==> src/rtl/clock_phase_monitor.sv <==
// Quadrature phase checker: samples ph_0/90/180/270 in the clk domain and verifies the
// code rotation, dwell and direction, reporting lock, direction, error pulses and a count.
module clock_phase_monitor #(
   parameter int unsigned QTR        = 1,
   parameter int unsigned LOCK_STEPS = 4,
   parameter int unsigned ERR_W      = 8
) (
   input  logic             clk,
   input  logic             rst,
   input  logic             ph_0,
   input  logic             ph_90,
   input  logic             ph_180,
   input  logic             ph_270,
   output logic             locked,
   output logic             reverse,
   output logic [1:0]       phase_idx,
   output logic             err_pulse,
   output logic [ERR_W-1:0] err_cnt
);

   localparam int unsigned DW = $clog2(QTR + 1);
   localparam int unsigned GW = $clog2(LOCK_STEPS + 1);

   typedef enum logic [1:0] {
      ACQUIRE = 2'd0,
      TRACK   = 2'd1,
      LOCKED  = 2'd2
   } state_e;

   state_e           state_q, state_d;
   logic [3:0]       s_q, s_prev_q;
   logic [DW-1:0]    dwell_q, dwell_d;
   logic [GW-1:0]    good_q, good_d;
   logic             locked_q, locked_d;
   logic             reverse_q, reverse_d;
   logic [1:0]       phase_idx_q, phase_idx_d;
   logic             err_pulse_q, err_pulse_d;
   logic [ERR_W-1:0] err_cnt_q, err_cnt_d;

   logic [3:0] v_c;
   logic       fwd_c, rev_c, step_c, at_qtr_c, both_valid_c, err_c;

   function automatic logic code_valid(input logic [3:0] c);
      return (c == 4'b1001) || (c == 4'b0011) || (c == 4'b0110) || (c == 4'b1100);
   endfunction

   function automatic logic [1:0] code_idx(input logic [3:0] c);
      logic [1:0] idx;
      idx = 2'd0;
      case (c)
         4'b0011: idx = 2'd1;
         4'b0110: idx = 2'd2;
         4'b1100: idx = 2'd3;
         default: idx = 2'd0;
      endcase
      return idx;
   endfunction

   // Step classification of the current sample against the previous one
   always_comb begin
      v_c          = {ph_270, ph_180, ph_90, ph_0};
      fwd_c        = (s_q == {s_prev_q[2:0], s_prev_q[3]});
      rev_c        = (s_q == {s_prev_q[0], s_prev_q[3:1]});
      step_c       = (s_q != s_prev_q);
      at_qtr_c     = (dwell_q == DW'(QTR));
      both_valid_c = code_valid(s_q) && code_valid(s_prev_q);
      err_c        = !code_valid(s_q)
                   || (!step_c && at_qtr_c)
                   || (step_c && !at_qtr_c)
                   || (step_c && (reverse_q ? !rev_c : !fwd_c));
   end

   // Next-state and output decode
   always_comb begin
      state_d     = state_q;
      good_d      = good_q;
      locked_d    = locked_q;
      reverse_d   = reverse_q;
      err_pulse_d = 1'b0;
      err_cnt_d   = err_cnt_q;
      dwell_d     = step_c ? DW'(1) : (at_qtr_c ? dwell_q : dwell_q + DW'(1));

      case (state_q)
         ACQUIRE: begin
            if (both_valid_c && (fwd_c || rev_c)) begin
               reverse_d = rev_c;
               dwell_d   = DW'(1);
               good_d    = '0;
               state_d   = TRACK;
            end
         end
         TRACK, LOCKED: begin
            if (err_c) begin
               err_pulse_d = 1'b1;
               if (err_cnt_q != {ERR_W{1'b1}}) err_cnt_d = err_cnt_q + ERR_W'(1);
               locked_d = 1'b0;
               state_d  = ACQUIRE;
            end else if ((state_q == TRACK) && step_c) begin
               good_d = good_q + GW'(1);
               if (good_d == GW'(LOCK_STEPS)) begin
                  locked_d = 1'b1;
                  state_d  = LOCKED;
               end
            end
         end
         default: state_d = ACQUIRE;
      endcase

      phase_idx_d = (state_d == LOCKED) ? code_idx(s_q) : 2'd0;
   end

   always_ff @(posedge clk or negedge rst) begin
      if (!rst) begin
         state_q     <= ACQUIRE;
         s_q         <= '0;
         s_prev_q    <= '0;
         dwell_q     <= '0;
         good_q      <= '0;
         locked_q    <= 1'b0;
         reverse_q   <= 1'b0;
         phase_idx_q <= 2'd0;
         err_pulse_q <= 1'b0;
         err_cnt_q   <= '0;
      end else begin
         state_q     <= state_d;
         s_q         <= v_c;
         s_prev_q    <= s_q;
         dwell_q     <= dwell_d;
         good_q      <= good_d;
         locked_q    <= locked_d;
         reverse_q   <= reverse_d;
         phase_idx_q <= phase_idx_d;
         err_pulse_q <= err_pulse_d;
         err_cnt_q   <= err_cnt_d;
      end
   end

   assign locked    = locked_q;
   assign reverse   = reverse_q;
   assign phase_idx = phase_idx_q;
   assign err_pulse = err_pulse_q;
   assign err_cnt   = err_cnt_q;

endmodule
==> config.mk <==
export PLATFORM = asap7
export DESIGN_NAME = clock_phase_monitor
export DESIGN_NICKNAME = d
export VERILOG_FILES = /design/src/rtl/clock_phase_monitor.sv
export SDC_FILE = /design/constraint.sdc
export NUM_CORES = 1
export LEC_CHECK = 0
export BUFFER_PORTS_ARGS = -buffer_cell BUFx2_ASAP7_75t_R
export CAP_MARGIN = 40
export CORE_ASPECT_RATIO = 1.2
export CORE_MARGIN = 1
export CORE_UTILIZATION = 60
export CORNER = TC
export CTS_CLUSTER_DIAMETER = 30
export DETAILED_ROUTE_END_ITERATION = 12
export PLACE_DENSITY_LB_ADDON = 0.3
export SYNTH_ARGS = -nofsm -noshare
export SYNTH_HDL_FRONTEND = slang
export SYNTH_SLANG_ARGS = --single-unit
==> constraint.sdc <==
# times in ps, capacitances in fF
create_clock -name clk -period 480 [get_ports clk]
set_input_delay 48 -clock clk [delete_from_list [all_inputs] [get_ports clk]]
set_output_delay 48 -clock clk [all_outputs]
set_load 2 [all_outputs]
==> out/metrics.yaml, run 1 <==
drt_iter0_markers: 19
end_kind: "flop"
final.setup_skew_ps: 5.55
ant_nets: 0
clkLatencyLatePin_ps: 52
synth_top_area_share_pct: 47.1
cp_max_fo: 13
grt_pass1_vias: 1334
pwr-share-seq_pct: 49.0
drive_gt1_share_pct: 33.7
tightest_slew_ps: 113
power.internal_mw: 0.0775
placementRows: 24
maxCapViolCount: 0
syn_inst: 141
hold_path.class: "primary input to flop"
nNetsFinal: 197
clkTransAtPathRegs_ps: 46
fillers: 177
timing.fmax_ghz: 3.04
wl_per_cell_um: 1.39
drt_wl_total_um: 331
numPortBuffers: 18
core_region_area_um2: 35.3
async_flop_share_pct: 100
cts_made_buffers: 3
max-slew-margin-rel_pct: 64.8
die_area_um2: 64.4
irDropWorstVdd_uv: 2540
die_y_um: 8.59
synth_common_cells: "DFFASRHQNx1, INVx1, XNOR2x2, XOR2x2, OR3x1"
drv_slew: 0
cp_data_arrival_time_ps: 370
route.detailed.drc: 0
post-cts-setup-buffer-count: 0
switchingPower_mw: 0.0440
dp.cells: 230
crit_type: "flop to flop"
crit_path_start_kind: "flop"
yosys_most_used_dff: "DFFASRHQNx1"
grt.total_usage_pct: 6.60
io_pins: 19
setup_viol: 0
initial_core_util_pct: 61.5
final_hold_viol_count: 0
place_congestion: 0.513
firstDrtPassIters: 2
chipWidth_um: 7.49
tns_ps: 0
vias: 1328
synth_seq_cells: 27
fin_cells: 238
yosysTopAreaCell: "DFFASRHQNx1"
via_per_inst: 5.58
cts_max_level: 1
yosys_warnings: 1
clockBufferDepth: 2
dp_hpwl_um: 269
synth_area_um2: 21.7
grt_max_degree: 28
syn_to_final_growth_pct: 17.7
period_share_pct: 68.5
rsz0062_at_grt: "no"
synth_area_per_cell_um2: 0.154
netSwitchingFraction_pct: 36.2
grt_pass1_wl_um: 562
yosysUniqueCellTypes: 29
hold_slack_ps: 4.37
p_clk_share_pct: 22.7
antenna_cells: 0
required_ps: 521
combPwrFrac_pct: 28.4
tritoncts: "done"
power_density_mw_per_mm2: 4750
synth_seq_area_share_pct: 47.1
cts-root-buf: "BUFx2"
period_needed_ps: 329
yosys-top-cells-area: "DFFASRHQNx1, XNOR2x2, XOR2x2, INVx1, OR3x1"
grt-ovfl-total: 0
p_leak_nw: 17.2
outcome: "completed"
cts_sinks: 27
-- layout by cell type, fill, tap and decap left out, types with 5 or more instances in the layout --
| cell type | synthesis | layout |
|---|---|---|
| TIEHIx1 | 1 | 28 |
| INVx1 | 27 | 27 |
| DFFASRHQNx1 | 27 | 27 |
| BUFx2 | 0 | 25 |
| XOR2x2 | 11 | 11 |
| XNOR2x2 | 11 | 11 |
| OR3x1 | 7 | 7 |
| AND2x2 | 6 | 6 |
| AND3x1 | 6 | 6 |
| AND4x1 | 5 | 5 |
| OR4x1 | 5 | 5 |
-- timing repair --
| action | in CTS | in global routing |
|---|---|---|
| hold buffers | 4 | 0 |
| resized for setup | 0 | 0 |
| hold endpoints to repair | 4 | 0 |
-- kinds of logic (layout without fill, tap and decap cells) --
logic type             after synthesis  in the layout  share of synthesized area [%]
buffers and inverters               32             54                           8.79
flip-flops                          27             27                           47.1
other                                1             28                          0.201
AND/OR/NAND/NOR                     42             42                           18.6
XOR/XNOR                            22             22                           16.2
AO/OA/AOI/OAI                       17             17                           9.12
-- cell type report --
class,instances,area [um2],area share (%)
flip-flops and latches,27,10.2,40.0
multi-input cells,81,9.55,37.3
repair buffers,22,1.60,6.27
well taps,48,1.40,5.47
inverters,28,1.27,4.96
tie cells,28,1.22,4.79
clock buffers,3,0.219,0.855
clock inverters,1,0.0875,0.342
-- layer usage --
metal,vias up,wire length [um],global-route usage [%]
M1,527,-,-
M2,725,110,11.8
M3,66,190,15.6
M4,10,24,2.02
M5,0,7,2.22
M6,0,0,0
M7,-,0,0
-- critical path: stages, from the launching register on --
cell         delay, ps
DFFASRHQNx1         92
XNOR2x2             39
AND4x1              48
AO211x2             38
NAND2x2             13
INVx4               18
AND4x1              40
XNOR2x2             27
-- power by group through the flow --
stage	clock network [mW]	logic, mW	registers (mW)
5_1_grt	0.0296	0.0362	0.0602
2_1_floorplan	0	0.0279	0.0597
6_report	0.0276	0.0345	0.0595
3_5_place_dp	0	0.0340	0.0614
3_3_place_gp	0	0.0336	0.0612
4_1_cts	0.0282	0.0346	0.0596
-- state kept, by name (all words and copies together), names as in the netlist, 2 cells and up --
| signal | count |
|---|---|
| err_cnt | 8 |
| s_prev_q | 4 |
| s_q | 4 |
| good_q | 3 |
| phase_idx | 2 |
| state_q | 2 |
-- per-stage QoR --
step | setup slack [ps] | power [mW] | instance area, um2 | util [%]
2_1_floorplan | 172 | 0.0875 | 22.9 | -
3_3_place_gp | 160 | 0.0948 | 25.0 | 70.7
3_5_place_dp | 153 | 0.0954 | 25.0 | 70.7
4_1_cts | 152 | 0.123 | 25.6 | 72.4
5_1_grt | 144 | 0.126 | 25.6 | 72.4
6_report | 151 | 0.122 | 25.6 | 72.4
-- final timing paths --
kind	startpoint	end	slack (ps)	cells past startpoint
max in group asynchronous	rst	reverse	447	1
min	ph_90	s_q[1]	4	2
min in group asynchronous	rst	err_cnt[0]	5	1
min reg2reg	locked	locked	57	1
max	s_q[3]	err_cnt[5]	151	7
max reg2reg	s_q[3]	err_cnt[5]	151	7
Power figures use the tool's default switching activity.
==> run 2, diff against run 1 <==
CORE_UTILIZATION = 52   (was 60)
clock period = 270 ps   (was 480 ps; I/O delays follow)
==> run 2 against run 1 <==
Largest power group unchanged; critical path depth did not move; hold slack got worse by 3.4 ps; clock skew fell by 0.35 ps; non-clock buffer count up 32; cell area up 12%; cell count increased by 15%; flip-flop and latch count unchanged; clock-buffer cell count is 1 higher; setup slack got worse by 190 ps; the flow now finishes with violations (negative setup slack); first-iteration DRC count fell by 42%; sequential power grew 70%; core utilization rose by 0.52 points.
==> out/metrics.yaml, run 2 (synthesis gave the netlist of run 1 again) <==
outcome: "finished with violations"  # was completed
failed_checks: "negative setup slack"
grt_max_degree: 28  # unchanged
final_cell_mix: "BUFx2, TIEHIx1, INVx1, DFFASRHQNx1, BUFx3"  # was TIEHIx1, INVx1, DFFASRHQNx1
netSwitchingFraction_pct: 34.8  # was 36.2%
route.detailed.drc: 0  # unchanged
hold_slack_ps: 0.922  # was 4.37 ps
chipWidth_um: 7.90  # was 7.49 um
clkTransAtPathRegs_ps: 45  # was 46 ps
p_clk_share_pct: 20.9  # was 22.7%
clockBufferDepth: 2  # unchanged
tightest_slew_ps: 115  # was 113 ps
max-slew-margin-rel_pct: 64.1  # was 64.8%
core_region_area_um2: 39.4  # was 35.3 um2
fin_cells: 273  # was 238
drt_wl_total_um: 373  # was 331 um
grt_pass1_wl_um: 609  # was 562 um
fin_area_um2: 28.7  # was 25.6 um2
maxCapViolCount: 0  # unchanged
post-route-util_pct: 72.9  # was 72.4%
initial_core_util_pct: 55.2  # was 61.5%
drv_slew: 0  # unchanged
power_density_mw_per_mm2: 8260  # was 4750 mW/mm2
grt-ovfl-total: 0  # unchanged
dp.cells: 254  # was 230
wl_per_cell_um: 1.37  # was 1.39 um
via_per_inst: 5.38  # was 5.58
required_ps: 306  # was 521 ps
syn_to_final_growth_pct: 32.1  # was 17.7%
cts-root-buf: "BUFx2"  # unchanged
end_kind: "flop"  # unchanged
hold_path.class: "primary input to asynchronous set/reset pin"  # was primary input to flop
vias: 1470  # was 1328
period_share_pct: 115  # was 68.5%
numPortBuffers: 18  # unchanged
final_common_cell: "BUFx2"  # was TIEHIx1
place_congestion: 0.488  # was 0.513
cts_made_buffers: 3  # unchanged
timing.fmax_ghz: 3.23  # was 3.04 GHz
placed_area_um2: 27.0  # was 25.0 um2
dp_hpwl_um: 289  # was 269 um
drive_gt1_share_pct: 44.4  # was 33.7%
pwr-share-seq_pct: 42.4  # was 49.0%
period_needed_ps: 309  # was 329 ps
antenna_cells: 0  # unchanged
die_area_um2: 71.8  # was 64.4 um2
combPwrFrac_pct: 36.7  # was 28.4%
switchingPower_mw: 0.0826  # was 0.0440 mW
clkLatencyLatePin_ps: 51  # was 52 ps
final.setup_skew_ps: 5.20  # was 5.55 ps
grt_pass1_vias: 1467  # was 1334
grt.total_usage_pct: 6.89  # was 6.60%
cp_max_fo: 6  # was 13
irDropWorstVdd_uv: 4170  # was 2540 uV
io_pins: 19  # unchanged
ant_nets: 0  # unchanged
power.internal_mw: 0.155  # was 0.0775 mW
ff2ff_setup_slack_ps: -39  # was 151 ps
largest_register_ffs: 8  # unchanged
crit_path_start_kind: "flop"  # unchanged
final_hold_viol_count: 0  # unchanged
setup_ws_ps: -39.4  # was 151 ps
firstDrtPassIters: 3  # was 2
p_leak_nw: 22.1  # was 17.2 nW
setup_viol: 16  # was 0
cts_sinks: 27  # unchanged
cp_data_arrival_time_ps: 346  # was 370 ps
die_y_um: 9.08  # was 8.59 um
drt_iter0_markers: 11  # was 19
cts_max_level: 1  # unchanged
nNetsFinal: 230  # was 197
rsz0062_at_grt: "yes"  # was no
placementRows: 25  # was 24
crit_type: "flop to flop"  # unchanged
tritoncts: "done"  # unchanged
p_total_mw: 0.237  # was 0.122 mW
run 2: cell count changes in the layout (fill, tap and decap cells not counted), sizes merged:
| cell | previous run | this run |
|---|---|---|
| BUF | 25 | 58 |
run 2: worst paths after layout:
kind | from | endpoint | cells past startpoint
max in group asynchronous | rst | s_prev_q[0] | 2
hold reg to reg | locked | locked | 1
hold / removal | rst | good_q[2] | 2
setup / recovery | s_q[0] | err_cnt[5] | 7
setup reg to reg | s_q[0] | err_cnt[5] | 7
min in group clk | ph_90 | s_q[1] | 3
run 2: worst max-delay path, stage by stage (launching register included):
cell	delay, ps
DFFASRHQNx1	90
XNOR2x2	39
AND4x2	39
AO211x2	31
NAND2x2	15
INVx4	14
AND4x1	37
XNOR2x2	27
run 2: cell type report:
| cell class | instances | area, um2 |
|---|---|---|
| Inverter | 28 | 1.27 |
| Tie cell | 28 | 1.22 |
| Sequential cell | 27 | 10.2 |
| Tap cell | 50 | 1.46 |
| Timing Repair Buffer | 54 | 4.36 |
| Fill cell | 205 | 10.7 |
| Timing Repair inverter | 1 | 0.0729 |
| Multi-Input combinational cell | 81 | 9.80 |
| Clock buffer | 4 | 0.292 |
run 2: layer usage:
layer	up-vias	GRT usage [%]	wire length, um
M7	-	0	0
M2	816	12.2	116
M5	0	1.96	12
M4	16	1.98	21
M6	0	0	0
M3	45	16.8	223
M1	593	-	-
run 2: power groups by stage:
stage / registers (mW) / logic (mW) / clock network (mW)
after floorplan: 0.106 / 0.0498 / 0
after detailed placement: 0.104 / 0.0819 / 0
after CTS: 0.101 / 0.0853 / 0.0497
after global placement: 0.103 / 0.0802 / 0
final: 0.101 / 0.0870 / 0.0496
after global routing: 0.101 / 0.0908 / 0.0516
run 2: timing repair:
item	4_1_cts	5_1_grt
pin swaps	17	4
resized for setup	2	3
endpoints found under the setup margin	16	17
setup buffers	2	1
cloned	1	0
hold buffers	9	2
hold endpoints to repair	31	2
run 2: through the flow:
| stage | TNS (ps) | setup WS, ps |
|---|---|---|
| floorplan | -257 | -30.7 |
| global placement | -336 | -31.8 |
| detailed placement | -401 | -36.7 |
| CTS | -437 | -37.6 |
| global route | -575 | -45.3 |
| finish | -462 | -39.4 |
==> run 3, diff against run 2 <==
==> constraint.sdc (replaced) <==
# times in ps, capacitances in fF
create_clock -name clk -period 270 [get_ports clk]
set_input_delay 54 -clock clk [delete_from_list [all_inputs] [get_ports clk]]
set_output_delay 54 -clock clk [all_outputs]
set_load 2 [all_outputs]
==> run 3 against run 2 <==
The flow still finishes with violations (negative setup slack); total power shrank 0.79%; first-iteration DRC count up 73%; sequential share of layout area up 0.65 points; critical path depth did not move; global-route usage down 0.074 points; core utilization fell by 1.3 points; clock skew about the same; register-to-register slack is essentially flat; routed wire length shrank 1.6%; cell count down 2.6%; sequential power hardly changed; highest routed layer unchanged.
==> out/metrics.yaml, run 3 (synthesis gave the netlist of run 1 again) <==
combPwrFrac_pct: 36.2  # was 36.7%
cts_sinks: 27  # unchanged
grt-ovfl-total: 0  # unchanged
clkTransAtPathRegs_ps: 45  # about the same
cts_made_buffers: 3  # unchanged
final.setup_skew_ps: 5.17  # was 5.20 ps
cp_data_arrival_time_ps: 346  # about the same
reg2reg_depth: 7  # unchanged
die_area_um2: 71.8  # unchanged
initial_core_util_pct: 55.2  # unchanged
final_common_cell: "TIEHIx1"  # was BUFx2
rsz0062_at_grt: "yes"  # unchanged
p_leak_nw: 21.7  # was 22.1 nW
worstReg2RegEnd: "err_cnt[5]"  # unchanged
pre_cts_slack_ps: -36.7  # unchanged
switchingPower_mw: 0.0820  # was 0.0826 mW
failed_checks: "negative setup slack"  # unchanged
placementRows: 25  # unchanged
crit_type: "flop to flop"  # unchanged
hold_path.class: "primary input to flop"  # was primary input to asynchronous set/reset pin
required_ps: 306  # about the same
nNetsFinal: 223  # was 230
irDropWorstVdd_uv: 4140  # was 4170 uV
crit_path_start_kind: "flop"  # unchanged
final_cell_mix: "TIEHIx1, INVx1, DFFASRHQNx1"  # was BUFx2, TIEHIx1, INVx1, DFFASRHQNx1, BUFx3
firstDrtPassIters: 2  # was 3
drive_gt1_share_pct: 42.6  # was 44.4%
max-slew-margin-rel_pct: 64.7  # was 64.1%
ant_nets: 0  # unchanged
setup_viol: 16  # unchanged
syn_to_final_growth_pct: 29.7  # was 32.1%
maxCapViolCount: 0  # unchanged
pwr-share-seq_pct: 42.8  # was 42.4%
critPathMostFrequentCell: "XNOR2x2"  # unchanged
core_region_area_um2: 39.4  # unchanged
grt_max_degree: 28  # unchanged
p_clk_share_pct: 21.1  # was 20.9%
dp_hpwl_um: 289  # unchanged
cp_num_cells: 7  # unchanged
cts-root-buf: "BUFx2"  # unchanged
crit_path_end: "err_cnt[5]"  # unchanged
cp_max_fo: 6  # unchanged
fin_cells: 266  # was 273
netSwitchingFraction_pct: 34.8  # about the same
crit_family: "simple AND/OR/NAND/NOR gates"  # unchanged
drt_wl_total_um: 367  # was 373 um
dp.cells: 254  # unchanged
ff2ff_setup_slack_ps: -40  # was -39 ps
power.internal_mw: 0.153  # was 0.155 mW
timing.fmax_ghz: 3.23  # about the same
end_kind: "flop"  # unchanged
fillers: 210  # was 205
largest_register_ffs: 8  # unchanged
numPortBuffers: 18  # unchanged
route.detailed.drc: 0  # unchanged
cts_max_level: 1  # unchanged
tritoncts: "done"  # unchanged
outcome: "finished with violations"  # unchanged
hold_slack_ps: 10.9  # was 0.922 ps
io_pins: 19  # unchanged
setup_ws_ps: -39.7  # was -39.4 ps
critPathSlowestCell: "DFFASRHQNx1"  # unchanged
crit_path_start: "s_q[0]"  # unchanged
period_share_pct: 115  # about the same
tightest_slew_ps: 113  # was 115 ps
grt.total_usage_pct: 6.81  # was 6.89%
vias: 1459  # was 1470
period_needed_ps: 310  # was 309 ps
place_congestion: 0.488  # unchanged
clockBufferDepth: 2  # unchanged
drv_slew: 0  # unchanged
slowest_delay_ps: 90  # about the same
via_per_inst: 5.48  # was 5.38
drt_iter0_markers: 19  # was 11
post-route-util_pct: 71.6  # was 72.9%
die_y_um: 9.08  # unchanged
wl_per_cell_um: 1.38  # was 1.37 um
clkLatencyLatePin_ps: 51  # about the same
worstReg2RegStart: "s_q[0]"  # unchanged
path_buf_inv: 1  # unchanged
chipWidth_um: 7.90  # unchanged
final_hold_viol_count: 0  # unchanged
crit_chain: "XNOR2x2 > AND4x2 > AO211x2 > NAND2x2 > INVx4 > AND4x1 > XNOR2x2"  # unchanged
tns_ps: -471  # was -462 ps
power_density_mw_per_mm2: 8340  # was 8260 mW/mm2
antenna_cells: 0  # unchanged
grt_pass1_vias: 1452  # was 1467
grt_pass1_wl_um: 604  # was 609 um
run 3: changes by cell type in the layout (fill, tap and decap cells not counted), sizes merged:
cell | previous run | this run
BUF | 58 | 51
run 3: cell type report:
cell class	count	area, um2	area share (%)
sequential	27	10.2	36.3
multi-input combinational	81	9.80	34.7
timing repair buffer	47	3.85	13.7
tap	50	1.46	5.17
inverter	28	1.27	4.50
tie	28	1.22	4.34
clock buffer	4	0.292	1.03
timing repair inverter	1	0.0729	0.259
run 3: worst register-to-register path: cells and delay by family, from the launching register on:
| kind | cells | stage delay, ps |
|---|---|---|
| DFF | 1 | 90 |
| and+or+nand+nor | 3 | 92 |
| AOI/OAI and AO/OA | 1 | 31 |
| xor gates and xnor gates | 2 | 67 |
| buffers and inverters | 1 | 15 |
run 3: worst min path at each step:
stage / start / to / slack (ps) / cells after the start
CTS: ph_180 / s_q[2] / 11 / 2
global route: ph_90 / s_q[1] / 9 / 2
global placement: locked / locked / 58 / 1
floorplan: rst / at_qtr_c / 33 / 0
detailed placement: ph_180 / s_q[2] / 59 / 1
finish: ph_270 / s_q[3] / 11 / 2
run 3: power groups by stage:
stage                     combinational [mW]  sequential (mW)  clock, mW
after floorplan                       0.0498            0.106          0
after global placement                0.0802            0.103          0
after detailed placement              0.0819            0.104          0
after CTS                             0.0841            0.101     0.0497
after global routing                  0.0890            0.101     0.0516
final                                 0.0851            0.101     0.0495
run 3: stage by stage:
step,power [mW],instance area [um2]
final,0.235,28.2
after global routing,0.242,28.2
after CTS,0.234,27.9
after detailed placement,0.185,27.0
after global placement,0.184,27.0
after floorplan,0.156,23.0
run 3: what timing repair did:
item,4_1_cts,5_1_grt
hold endpoints to repair,4,0
setup buffers,2,1
hold buffers,4,0
cloned,1,0
endpoints found under the setup margin,16,17
pin swaps,17,4
resized for setup,2,3
run 3: per-layer routing:
layer	vias to the layer above	part of all wire [%]	GRT usage [%]	wire length (um)
M1	579	-	-	-
M2	806	31	12.1	115
M3	58	59	16.5	217
M4	16	6.0	2.04	22
M5	0	3.3	1.96	12
M6	0	0	0	0
M7	-	0	0	0
